## src/rtl/gb_wavetable_channel_if.sv

```systemverilog
// Register-file / mixer side bundle for the wavetable channel.
// The APU register file drives the control inputs and RAM writes (master);
// the channel consumes them and reports level, enable and play position (slave).
interface gb_wavetable_channel_if #(
  parameter int unsigned SAMPLE_W    = 4,
  parameter int unsigned NUM_SAMPLES = 32,
  parameter int unsigned LEN_W       = 8,
  parameter int unsigned FREQ_W      = 11
);
  localparam int unsigned POS_W  = $clog2(NUM_SAMPLES);
  localparam int unsigned ADDR_W = $clog2(NUM_SAMPLES / 2);

  logic                  clk_length_ctr;
  logic [LEN_W-1:0]      length;
  logic [1:0]            volume;
  logic                  on;
  logic                  single;
  logic                  start;
  logic [FREQ_W-1:0]     frequency;
  logic                  wr_en;
  logic [ADDR_W-1:0]     wr_addr;
  logic [2*SAMPLE_W-1:0] wr_data;
  logic [SAMPLE_W-1:0]   level;
  logic                  enable;
  logic [POS_W-1:0]      sample_pos;

  modport master (
    output clk_length_ctr, length, volume, on, single, start, frequency,
           wr_en, wr_addr, wr_data,
    input  level, enable, sample_pos
  );

  modport slave (
    input  clk_length_ctr, length, volume, on, single, start, frequency,
           wr_en, wr_addr, wr_data,
    output level, enable, sample_pos
  );
endinterface

```

## src/rtl/gb_wavetable_channel.sv

```systemverilog
// Wavetable playback channel: plays NUM_SAMPLES packed samples from an
// internal wave RAM at a programmable rate, with a length counter, DAC
// power gating and 2-bit volume shift. The sample buffer is deliberately
// not refreshed on trigger, so the stale sample plays until the first advance.
module gb_wavetable_channel #(
  parameter int unsigned SAMPLE_W    = 4,
  parameter int unsigned NUM_SAMPLES = 32,
  parameter int unsigned LEN_W       = 8,
  parameter int unsigned FREQ_W      = 11
) (
  input  logic                  clk,
  input  logic                  reset,
  gb_wavetable_channel_if.slave bus
);
  localparam int unsigned POS_W     = $clog2(NUM_SAMPLES);
  localparam int unsigned ADDR_W    = $clog2(NUM_SAMPLES / 2);
  localparam int unsigned NUM_BYTES = NUM_SAMPLES / 2;

  logic [2*SAMPLE_W-1:0] ram [NUM_BYTES];

  logic [FREQ_W:0]       timer_q;
  logic [POS_W-1:0]      pos_q;
  logic [SAMPLE_W-1:0]   buffer_q;
  logic [LEN_W:0]        len_ctr_q;
  logic                  enable_q;
  logic [SAMPLE_W-1:0]   level_q;

  logic [FREQ_W:0]       period;
  logic [LEN_W:0]        len_load;
  logic [POS_W-1:0]      next_pos;
  logic [2*SAMPLE_W-1:0] next_byte;
  logic [SAMPLE_W-1:0]   next_sample;
  logic                  len_tick;
  logic                  len_expire;
  logic [SAMPLE_W-1:0]   scaled;

  // Reload period and length load value, both one bit wider than their registers
  assign period   = {1'b1, {FREQ_W{1'b0}}} - {1'b0, bus.frequency};
  assign len_load = {1'b1, {LEN_W{1'b0}}} - {1'b0, bus.length};

  // Next play position and the sample it selects (even = upper half of the byte)
  always_comb begin
    next_pos    = pos_q + POS_W'(1);
    next_byte   = ram[next_pos[POS_W-1:1]];
    next_sample = next_pos[0] ? next_byte[SAMPLE_W-1:0]
                              : next_byte[2*SAMPLE_W-1:SAMPLE_W];
  end

  // Length-counter tick qualification and expiry detect
  always_comb begin
    len_tick   = bus.clk_length_ctr && bus.single && enable_q && (len_ctr_q != '0);
    len_expire = len_tick && (len_ctr_q == (LEN_W+1)'(1));
  end

  // Volume shift applied to the sample buffer
  always_comb begin
    scaled = '0;
    case (bus.volume)
      2'b01:   scaled = buffer_q;
      2'b10:   scaled = buffer_q >> 1;
      2'b11:   scaled = buffer_q >> 2;
      default: scaled = '0;
    endcase
  end

  // Wave RAM: writes only land while the channel is idle (pre-trigger enable)
  always_ff @(posedge clk) begin
    if (!reset) begin
      for (int unsigned i = 0; i < NUM_BYTES; i++) ram[i] <= '0;
    end else if (bus.wr_en && !enable_q) begin
      ram[bus.wr_addr] <= bus.wr_data;
    end
  end

  // Trigger, frequency timer, play position, length counter and enable
  always_ff @(posedge clk) begin
    if (!reset) begin
      timer_q   <= period;
      pos_q     <= '0;
      buffer_q  <= '0;
      len_ctr_q <= '0;
      enable_q  <= 1'b0;
    end else if (bus.start) begin
      // Trigger overrides a coincident timer expiry or length tick.
      timer_q   <= period;
      pos_q     <= '0;
      len_ctr_q <= len_load;
      enable_q  <= bus.on;
    end else begin
      if (enable_q) begin
        if (timer_q == (FREQ_W+1)'(1)) begin
          timer_q  <= period;
          pos_q    <= next_pos;
          buffer_q <= next_sample;
        end else begin
          timer_q <= timer_q - (FREQ_W+1)'(1);
        end
      end
      if (len_tick) len_ctr_q <= len_ctr_q - (LEN_W+1)'(1);
      if (!bus.on || len_expire) enable_q <= 1'b0;
    end
  end

  // Registered mixer output, gated by the channel enable
  always_ff @(posedge clk) begin
    if (!reset) level_q <= '0;
    else        level_q <= enable_q ? scaled : '0;
  end

  assign bus.level      = level_q;
  assign bus.enable     = enable_q;
  assign bus.sample_pos = pos_q;

  logic unused_addr_w;
  assign unused_addr_w = (ADDR_W == 0);
endmodule

```

## src/flat_wrapper.sv

```systemverilog
// flat-port wrapper written by rule: the top's interface ports become plain ports
module gb_wavetable_channel_flat 
#(
  parameter int unsigned SAMPLE_W    = 4,
  parameter int unsigned NUM_SAMPLES = 32,
  parameter int unsigned LEN_W       = 8,
  parameter int unsigned FREQ_W      = 11
)
  (clk, reset, bus_clk_length_ctr, bus_length, bus_volume, bus_on, bus_single, bus_start, bus_frequency, bus_wr_en, bus_wr_addr, bus_wr_data, bus_level, bus_enable, bus_sample_pos);
  gb_wavetable_channel_if #(.SAMPLE_W(SAMPLE_W), .NUM_SAMPLES(NUM_SAMPLES), .LEN_W(LEN_W), .FREQ_W(FREQ_W)) bus_i ();
  input  logic clk;
  input  logic reset;
  input wire logic [$bits(bus_i.clk_length_ctr)-1:0] bus_clk_length_ctr;
  input wire logic [$bits(bus_i.length)-1:0] bus_length;
  input wire logic [$bits(bus_i.volume)-1:0] bus_volume;
  input wire logic [$bits(bus_i.on)-1:0] bus_on;
  input wire logic [$bits(bus_i.single)-1:0] bus_single;
  input wire logic [$bits(bus_i.start)-1:0] bus_start;
  input wire logic [$bits(bus_i.frequency)-1:0] bus_frequency;
  input wire logic [$bits(bus_i.wr_en)-1:0] bus_wr_en;
  input wire logic [$bits(bus_i.wr_addr)-1:0] bus_wr_addr;
  input wire logic [$bits(bus_i.wr_data)-1:0] bus_wr_data;
  output wire logic [$bits(bus_i.level)-1:0] bus_level;
  output wire logic [$bits(bus_i.enable)-1:0] bus_enable;
  output wire logic [$bits(bus_i.sample_pos)-1:0] bus_sample_pos;
  assign bus_i.clk_length_ctr = bus_clk_length_ctr;
  assign bus_i.length = bus_length;
  assign bus_i.volume = bus_volume;
  assign bus_i.on = bus_on;
  assign bus_i.single = bus_single;
  assign bus_i.start = bus_start;
  assign bus_i.frequency = bus_frequency;
  assign bus_i.wr_en = bus_wr_en;
  assign bus_i.wr_addr = bus_wr_addr;
  assign bus_i.wr_data = bus_wr_data;
  assign bus_level = bus_i.level;
  assign bus_enable = bus_i.enable;
  assign bus_sample_pos = bus_i.sample_pos;
  gb_wavetable_channel #(.SAMPLE_W(SAMPLE_W), .NUM_SAMPLES(NUM_SAMPLES), .LEN_W(LEN_W), .FREQ_W(FREQ_W)) u_core (.clk(clk), .reset(reset), .bus(bus_i));
endmodule
```

## config.mk

```make
export PLATFORM = asap7
export DESIGN_NAME = gb_wavetable_channel_flat
export DESIGN_NICKNAME = d
export VERILOG_FILES = /design/src/rtl/gb_wavetable_channel_if.sv /design/src/rtl/gb_wavetable_channel.sv /design/src/flat_wrapper.sv
export SDC_FILE = /design/constraint.sdc
export NUM_CORES = 1
export LEC_CHECK = 0
export BUFFER_PORTS_ARGS = -buffer_cell BUFx3_ASAP7_75t_R
export CORE_UTILIZATION = 60
export CORNER = WC
export CTS_CLUSTER_DIAMETER = 15
export DETAILED_ROUTE_END_ITERATION = 8
export GPL_TIMING_DRIVEN = 1
export PLACE_DENSITY = 0.92
export SYNTH_ARGS = -nofsm -noshare
export SYNTH_HDL_FRONTEND = slang
export SYNTH_SLANG_ARGS = --single-unit
```

## constraint.sdc

```tcl
# times in ps, capacitances in fF
create_clock -name clk -period 750 [get_ports clk]
set_clock_uncertainty 15 [all_clocks]
set_input_delay 37.5 -clock clk [delete_from_list [all_inputs] [get_ports clk]]
set_output_delay 37.5 -clock clk [all_outputs]
set_load 1 [all_outputs]
```

==> results of run 1 <==
worst min-delay path: stages:
cell and delay, ps:
BUFx2 20, BUFx3 24, OAI21x1 10, AO21x1 29, OA211x2 50
kinds of logic (layout without fill, tap and decap cells):
| logic type | count (synthesis) | in the layout | share of synthesized area |
|---|---|---|---|
| XOR/XNOR | 22 | 22 | 0.0280 |
| flip-flops | 163 | 163 | 0.377 |
| AND/OR/NAND/NOR | 370 | 370 | 0.263 |
| buffers and inverters | 219 | 315 | 0.0943 |
| AO/OA/AOI/OAI | 304 | 304 | 0.238 |
layer usage:
| metal | part of all wire | track usage | wire length, um | up-vias |
|---|---|---|---|---|
| M4 | 0.15 | 0.0388 | 449 | 78 |
| M6 | 0 | 0 | 0 | 0 |
| M5 | 0.021 | 0.0260 | 63 | 0 |
| M1 | - | - | - | 3837 |
| M3 | 0.50 | 0.276 | 1490 | 862 |
| M2 | 0.32 | 0.306 | 958 | 5362 |
| M7 | 0 | 0 | 0 | - |
path summary, 6_finish.rpt:
check | endpoint
max | u_core.buffer_q[2]
min | u_core.len_ctr_q[4]
max reg2reg | u_core.buffer_q[2]
min reg2reg | u_core.timer_q[11]
flip-flops by register name (all words and copies together) (netlist names):
name                   flops
u_core.buffer_q            4
u_core.bus.enable          1
u_core.bus.level           4
u_core.bus.sample_pos      5
u_core.len_ctr_q           9
u_core.ram               128
u_core.timer_q            12
synth_stat cells (all sizes together) (10+ instances only):
cell / n
OR3: 19
OR4: 10
NAND2: 42
AND3: 199
OA21: 22
AND2: 54
OA211: 25
NOR2: 19
BUF: 65
OAI21: 17
DFFHQN: 163
AND4: 18
INV: 154
AO21: 209
XNOR2: 13
cell usage in the layout, fill, tap and decap left out, types with 4 or more instances in the layout:
cell type  synthesis  final
OR4x1             10     10
NOR2x1            19     19
AND3x1           199    199
OR3x1             18     18
AOI211x1           5      5
OAI21x1           17     17
NAND2x1           42     42
INVx1            153    153
OA22x2             5      5
XNOR2x2           13     13
OR2x2              4      4
BUFx2             55     80
OA211x2           25     25
AO21x1           209    209
AO221x1            4      4
AND2x2            53     53
DFFHQNx1         163    162
BUFx10             0     18
AND4x1            17     17
XOR2x2             9      9
OA21x2            22     22
BUFx3              5     50
AOI21x1            9      9
power breakdown:
group          internal [W]  switching (W)  leakage [nW]  total [W]
Combinational     0.0000199      0.0000212          1380  0.0000425
Clock              0.000122      0.0000799           122   0.000202
Sequential         0.000209     0.00000518           421   0.000215
stage by stage:
stage | util | power [W] | area (um2) | setup slack (ps) | hold WS [ps]
2_1_floorplan | - | 0.000249 | 126 | 251 | 26.4
3_3_place_gp | 0.624 | 0.000257 | 129 | 157 | 50.9
3_5_place_dp | 0.624 | 0.000258 | 129 | 148 | 51.1
4_1_cts | 0.678 | 0.000458 | 140 | 146 | 3.59
5_1_grt | 0.679 | 0.000467 | 141 | 125 | 1.91
6_report | 0.679 | 0.000460 | 141 | 139 | 4.78
final cells by class:
class | count | area [um2]
multi-input cells | 696 | 66.7
fillers | 902 | 66.6
flip-flops and latches | 163 | 47.5
repair buffers | 130 | 10.2
inverters | 154 | 6.75
clock buffers | 25 | 5.39
well taps | 106 | 3.09
clock inverters | 6 | 0.787
repair_timing:
action | CTS | global route
setup buffers | 0 | 0
hold endpoints to repair | 155 | 1
setup endpoints to repair | 0 | 0
hold buffers | 70 | 1
==> impl_metrics.yaml, run 1 <==
status:
  outcome: "finished clean"
timing:
  period_share: 0.815
  setup_viol: 0
  tns_ps: 0
  rsz0062_at_grt: "false"
  min_period_ps: 611
  fmax_ghz: 1.64
  max_slew.worst_pin.slew_ps: 240
  finalMaxSlewViolations: 0
  max_slew_margin: 0.250
  hold_viol: 0
layout:
  n_antenna_cell: 0
  final_cells: 1280
  layout-drive-gt1-share: 0.256
  nets: 1202
  area_growth_pct: 11.4
hold_path:
  min_delay_path_depth: 5
  min_path_type: "primary input to register"
  hold_start: "bus_length[4]"
routing:
  post_drt_wl_per_cell_um: 2.31
  drtAntennaViolNets: 0
  first_pass_iters: 4
  drt-total-wl_um: 2960
  drc: 0
  via_count: 10100
  viasPerCell: 7.92
  drt_iter0_markers: 393
placed_design:
  dp_hpwl_um: 1910
  routabilityCongestion: 0.577
  portBuffers: 49
  dpl.cell_count: 1178
die:
  io_pins: 50
  core_um2: 207
  initial_core_util: 0.609
  die_x_um: 16.5
  fp-row-count: 53
  dieArea_um2: 272
  fp.dieH_um: 16.5
clock_tree:
  cts_resized: 0
  cts_max_level: 4
  clk_latency_ps: 132
  clk_pin_slew_ps: 24
  cts_buffer_depth: 2
  numCtsBuffers: 17
  cts_tree: "built"
  cts_sinks: 163
  root_buffer: "BUFx4"
logic_synthesis:
  avgSynthCellArea_um2: 0.117
  synth_area_um2: 126
  synth_top_cell_area_share: 0.377
  yosys.area.top_type: "DFFHQNx1"
  synthCells: 1078
  seq_area_frac_synth: 0.377
  yosys_warnings: 1
  async_flop_share: 0
  synth_nets: 1118
  synth.distinct_cells: 35
  synth.area.top_cells: "DFFHQNx1, AO21x1, AND3x1"
  synth_seq_cells: 163
  synthFlopType: "DFFHQNx1"
setup_path:
  cp_max_fo: 30
  critPathRequiredTime_ps: 841
  r2r_setup_slack_ps: 139
  r2r-start: "u_core.bus.sample_pos[2]"
  cp_top_family: "buffers and inverters"
  crit_start: "u_core.bus.sample_pos[2]"
  reg2reg_depth: 9
  crit_buf_inv: 2
  max_stage_delay_ps: 87
  cp-end-kind: "register"
  cp.arrival_ps: 702
  path_depth: 9
  cpMaxStageDelayCell: "BUFx2"
  criticalPathCategory: "register to register"
  start_kind: "register"
  crit_chain: "BUFx3 > OAI21x1 > BUFx2 > AND2x4 > AND3x1 > OR4x1 > AO32x1 > OA211x2 > AOI21x1"
pwr:
  power_density_mw_per_mm2: 3270
  power_leakage_nw: 1920
  peakVddDrop_mv: 1.88
global_route:
  grt_usage: 0.133
  grt_max_degree: 77
  first_global_vias: 9119
  grt_pass1_wl_um: 4590
  grt_remaining_overflow: 0
flow_run:
  drv_cap: 0
No activity file was read; power rests on OpenSTA's default activity.
==> run 2: changes to the inputs <==
==> constraint.sdc (replaced) <==
# times in ps, capacitances in fF
create_clock -name clk -period 590 [get_ports clk]
set_clock_uncertainty 15 [all_clocks]
set_input_delay 29.5 -clock clk [delete_from_list [all_inputs] [get_ports clk]]
set_output_delay 29.5 -clock clk [all_outputs]
set_load 1 [all_outputs]
==> impl_metrics.yaml, run 2 (synthesis gave the netlist of run 1 again) <==
clock_tree:
  cts_tree: "built"
  cts-hold-fix-buffers: 79
  cts_sinks: 163
  clk_pin_slew_ps: 26
  numCtsBuffers: 17
  cts_buffer_depth: 2
  cts_max_level: 4
  cts_setup_buffers: 0
  clk_latency_ps: 128
  cts_resized: 0
  root_buffer: "BUFx4"
routing:
  first_pass_iters: 5
  drc: 0
  drt_iter0_markers: 317
  post_drt_wl_per_cell_um: 2.35
  drt-total-wl_um: 3050
  drtAntennaViolNets: 0
  via_count: 10400
  viasPerCell: 7.97
pwr:
  netSwitchingPower_w: 0.000146
  clockPowerShare: 0.437
  power_density_mw_per_mm2: 4060
  p_comb_frac: 0.093
  pwr-share-seq: 0.470
  power_leakage_nw: 1950
  p_sw_frac: 0.251
  peakVddDrop_mv: 1.87
  internal_power_w: 0.000433
layout:
  largest-register: "u_core.ram"
  largest_reg_flops: 128
  largestRegisters: "u_core.ram x128, u_core.timer_q x12, u_core.len_ctr_q x9"
  n_antenna_cell: 0
  final_common_cell: "AO21x1"
  layout-drive-gt1-share: 0.268
  most-common-layout-cells: "AO21x1, AND3x1, DFFHQNx1"
  final_cell_area_um2: 143
  nets: 1220
  area_growth_pct: 13.4
die:
  core_um2: 207
  dieArea_um2: 272
  fp-row-count: 53
  die_x_um: 16.5
  fp.dieH_um: 16.5
  initial_core_util: 0.609
  io_pins: 50
timing:
  hold_viol: 0
  finalWorstSetupSlack_ps: 42.9
  setup_viol: 0
  finalMaxSlewViolations: 0
  period_share: 0.927
  max_slew_margin: 0.326
  min_period_ps: 547
  max_slew.worst_pin.slew_ps: 216
  rsz0062_at_grt: "false"
  fmax_ghz: 1.83
  tns_ps: 0
placed_design:
  dpl_worst_slack_ps: 53.9
  dpl_cell_area_um2: 130
  portBuffers: 49
  routabilityCongestion: 0.610
  dp_hpwl_um: 1940
setup_path:
  start_kind: "register"
  cpMaxStageDelayCell: "DFFHQNx1"
  max_stage_delay_ps: 125
  criticalPathCategory: "register to register"
  crit_buf_inv: 2
  cp-end-kind: "register"
  cp_top_family: "compound AO/OA/AOI/OAI gates"
  cp.arrival_ps: 651
  crit_chain: "BUFx2 > NOR3x2 > XNOR2x2 > BUFx3 > AND2x2 > AO221x1 > AO21x1 > AO211x2 > OA21x2"
  cp_max_fo: 15
  critPathRequiredTime_ps: 694
flow_run:
  drv_cap: 0
global_route:
  first_global_vias: 9271
  grt_pass1_wl_um: 4670
  grt_remaining_overflow: 0
  grt_max_degree: 56
  grt_usage: 0.135
hold_path:
  min_path_type: "primary input to register"
status:
  outcome: "finished clean"
==> run 2: cell types whose count changed in the layout (fill, tap and decap cells not counted), sizes merged <==
cell | previous run | this run
BUF | 155 | 169
CKINVDC | 1 | 7
INV | 159 | 158
==> run 2: final timing paths <==
path	from	end	slack (ps)	depth (start not counted)
max	u_core.bus.sample_pos[1]	u_core.buffer_q[1]	43	9
min	bus_length[0]	u_core.len_ctr_q[0]	4	5
max reg2reg	u_core.bus.sample_pos[1]	u_core.buffer_q[1]	43	9
min reg2reg	u_core.timer_q[11]	u_core.timer_q[11]	78	1
==> run 2: power by group through the flow <==
| stage | Combinational [W] | Sequential [W] | Clock, W |
|---|---|---|---|
| final | 0.0000540 | 0.000273 | 0.000254 |
| after global routing | 0.0000560 | 0.000273 | 0.000260 |
| after CTS | 0.0000530 | 0.000273 | 0.000252 |
| after detailed placement | 0.0000455 | 0.000282 | 0 |
| after global placement | 0.0000450 | 0.000281 | 0 |
| after floorplan | 0.0000361 | 0.000280 | 0 |
==> run 2: cell type report <==
type                    count  area, um2
clock buffers              21       4.65
clock inverters            11       2.60
fillers                   889       64.1
inverters                 154       6.75
multi-input cells         696       66.7
flip-flops and latches    163       47.5
well taps                 106       3.09
repair buffers            148       11.7
==> run 2: through the flow <==
step | utilization | hold slack (ps) | cells | power (W)
detailed placement | 0.628 | 44.9 | 1188 | 0.000327
floorplan | - | 18.4 | 1078 | 0.000316
finish | 0.691 | 3.56 | 1299 | 0.000581
CTS | 0.691 | 0.568 | 1299 | 0.000578
global placement | 0.628 | 43.0 | 1188 | 0.000326
global route | 0.691 | 0.296 | 1299 | 0.000589
==> run 2: layer usage <==
metal,up-vias,track usage,wire length [um]
M5,5,0.0254,60
M3,967,0.283,1540
M1,3873,-,-
M7,-,0,0
M2,5422,0.314,991
M4,89,0.0334,457
M6,0,0,2
==> run 2: worst register-to-register path: stages (launching register included) <==
cell and delay, ps:
DFFHQNx1 125, BUFx2 61, NOR3x2 30, XNOR2x2 64, BUFx3 47, AND2x2 45, AO221x1 45, AO21x1 37
AO211x2 36, OA21x2 35
==> run 3: changes to the inputs <==
--- a/config.mk
+++ b/config.mk
@@ -5,7 +5,9 @@
 export SDC_FILE = /design/constraint.sdc
 export NUM_CORES = 1
 export LEC_CHECK = 0
+export ABC_AREA = 1
 export BUFFER_PORTS_ARGS = -buffer_cell BUFx3_ASAP7_75t_R
+export CORE_MARGIN = 0.5
 export CORE_UTILIZATION = 60
 export CORNER = WC
 export CTS_CLUSTER_DIAMETER = 15
==> impl_metrics.yaml, run 3 <==
timing:
  fmax_ghz: 1.74
  hold_viol: 0
  period_share: 0.975
  rsz0062_at_grt: "false"
  min_period_ps: 575
  setup_viol: 0
  finalMaxSlewViolations: 0
  max_slew_margin: 0.259
  tns_ps: 0
  finalWorstSetupSlack_ps: 14.7
  max_slew.worst_pin.slew_ps: 237
  whs_ps: 6.50
logic_synthesis:
  yosys.area.top_type: "DFFHQNx1"
  synth_xor_area_frac: 0.0221
  synth.distinct_cells: 31
  synth_comb_area_leader: "compound AO/OA/AOI/OAI gates"
  synth_compound_area_frac: 0.334
  synth_nets: 1213
  avgSynthCellArea_um2: 0.118
  synthSimpleGateAreaFrac: 0.130
  synth_area_um2: 138
  async_flop_share: 0
  synth_top_cell_area_share: 0.344
  synthFlopType: "DFFHQNx1"
  synth_seq_cells: 163
  seq_area_frac_synth: 0.344
  synth_most_common_cell: "BUFx2"
  synthCells: 1173
  synth.area.top_cells: "DFFHQNx1, AO32x1, BUFx2"
  yosys_warnings: 1
  synthAdderAreaFrac: 0
  yosys-top-cells-count: "BUFx2, INVx1, DFFHQNx1"
layout:
  largestRegisters: "u_core.ram x128, u_core.timer_q x12, u_core.len_ctr_q x9"
  fill_cells: 924
  largest-register: "u_core.ram"
  final_common_cell: "INVx1"
  nets: 1206
  most-common-layout-cells: "INVx1, DFFHQNx1, AO32x1"
  area_growth_pct: 6.02
  largest_reg_flops: 128
  final_cell_area_um2: 147
  layout-drive-gt1-share: 0.235
  n_antenna_cell: 0
setup_path:
  critPathRequiredTime_ps: 690
  criticalPathCategory: "register to register"
  cp.arrival_ps: 675
  cpMaxStageDelayCell: "DFFHQNx1"
  cp_max_fo: 22
  max_stage_delay_ps: 123
  cp_common_cell: "AOI21x1"
  start_kind: "register"
  cp-end-kind: "register"
  crit_chain: "BUFx3 > NAND2x1 > BUFx2 > AOI21x1 > OAI21x1 > AOI21x1 > OAI21x1 > AOI21x1 > NOR2x1 > AOI21x1"
routing:
  post_drt_wl_per_cell_um: 2.38
  drtAntennaViolNets: 0
  first_pass_iters: 4
  drt_iter0_markers: 358
  via_count: 10500
  drc: 0
  drt-total-wl_um: 3070
  viasPerCell: 8.16
pwr:
  pwr-share-seq: 0.453
  p_sw_frac: 0.243
  internal_power_w: 0.000456
  power_leakage_nw: 1790
  clockPowerShare: 0.432
  power_density_mw_per_mm2: 4130
  netSwitchingPower_w: 0.000147
  p_comb_frac: 0.116
  finalPower_w: 0.000604
  peakVddDrop_mv: 1.80
global_route:
  grt_use_m4: 0.0407
  grt-busiest-layer: "M3"
  grt_pass1_wl_um: 4780
  grt_max_degree: 33
  first_global_vias: 9552
  groute.layer.m3.usage: 0.318
  grt_usage: 0.142
  grtUsagem2: 0.297
  grt_remaining_overflow: 0
die:
  fp-row-count: 56
  die_x_um: 16.2
  fp.dieH_um: 16.2
  initial_core_util: 0.604
  dieArea_um2: 262
  core_um2: 229
  io_pins: 50
clock_tree:
  cts_setup_buffers: 0
  numCtsBuffers: 17
  root_buffer: "BUFx4"
  cts_buffer_depth: 2
  cts_max_level: 4
  cts_tree: "built"
  clk_pin_slew_ps: 24
  clk_latency_ps: 128
  cts_sinks: 163
flow_run:
  drv_cap: 0
placed_design:
  routabilityCongestion: 0.575
  portBuffers: 49
  dpl_worst_slack_ps: 43.4
  dpl_cell_area_um2: 133
  dp_hpwl_um: 1820
hold_path:
  min_path_type: "primary input to register"
status:
  outcome: "finished clean"
==> run 3: cell types whose count changed in the layout (fill, tap and decap cells not counted), sizes merged, moves of 12 or more <==
cell and change:
OAI21 +82, AO32 +127, AND2 -35, INV +37
OA211 -24, AND4 -12, AOI21 +108, NAND2 -14
AND3 -184, AO21 -181, BUF +29, NOR2 +99
==> run 3: per-stage QoR <==
| step | instances | util |
|---|---|---|
| 6_report | 1290 | 0.641 |
| 5_1_grt | 1290 | 0.641 |
| 4_1_cts | 1289 | 0.640 |
| 3_5_place_dp | 1166 | 0.584 |
| 3_3_place_gp | 1166 | 0.584 |
| 2_1_floorplan | 1173 | - |
==> run 3: layout make-up <==
cell class	instances	area (um2)	area share
multi-input combinational	621	67.1	0.458
timing repair buffer	173	13.8	0.0942
clock inverter	6	0.758	0.00518
clock buffer	25	5.53	0.0377
sequential	163	47.5	0.324
tap	112	3.27	0.0223
inverter	190	8.50	0.0580
==> run 3: power by group through the flow <==
stage / clock network (W) / registers [W] / logic [W]
finish: 0.000261 / 0.000274 / 0.0000699
global route: 0.000267 / 0.000274 / 0.0000719
CTS: 0.000259 / 0.000273 / 0.0000671
detailed placement: 0 / 0.000282 / 0.0000582
global placement: 0 / 0.000282 / 0.0000573
floorplan: 0 / 0.000281 / 0.0000484
==> run 3: worst paths after layout <==
check / cells past startpoint / start / slack (ps) / endpoint
hold reg to reg: 1 / u_core.len_ctr_q[2] / 69 / u_core.len_ctr_q[2]
hold / removal: 6 / bus_frequency[0] / 7 / u_core.timer_q[1]
setup reg to reg: 10 / u_core.bus.sample_pos[0] / 15 / u_core.buffer_q[1]
setup / recovery: 10 / u_core.bus.sample_pos[0] / 15 / u_core.buffer_q[1]
==> run 3: critical path: cells and delay by family, from the launching register on <==
family / cells / cell delay (ps)
compound gates: 6 / 181
buf+inv: 2 / 178
flops: 1 / 123
simple gates: 2 / 57
==> run 3: repair_timing <==
action                                 in CTS  in global routing
hold buffers                               92                  1
endpoints found under the hold margin     162                  1
gates resized for setup                     0                  0
==> run 3: cells by family (layout without fill, tap and decap cells) <==
| logic type | after synthesis | in the layout |
|---|---|---|
| DFF | 163 | 163 |
| AOI/OAI and AO/OA | 403 | 403 |
| and+or+nand+nor | 199 | 199 |
| xor gates and xnor gates | 19 | 19 |
| buffers and inverters | 389 | 394 |
==> run 3: per-layer routing <==
metal  part of all wire  up-vias  wire length (um)
M7                    0        -                 0
M2                 0.30     5551               907
M3                 0.54     1008              1650
M5                0.027        5                83
M4                 0.14      118               425
M1                    -     3843                 -
M6              0.00065        0                 2
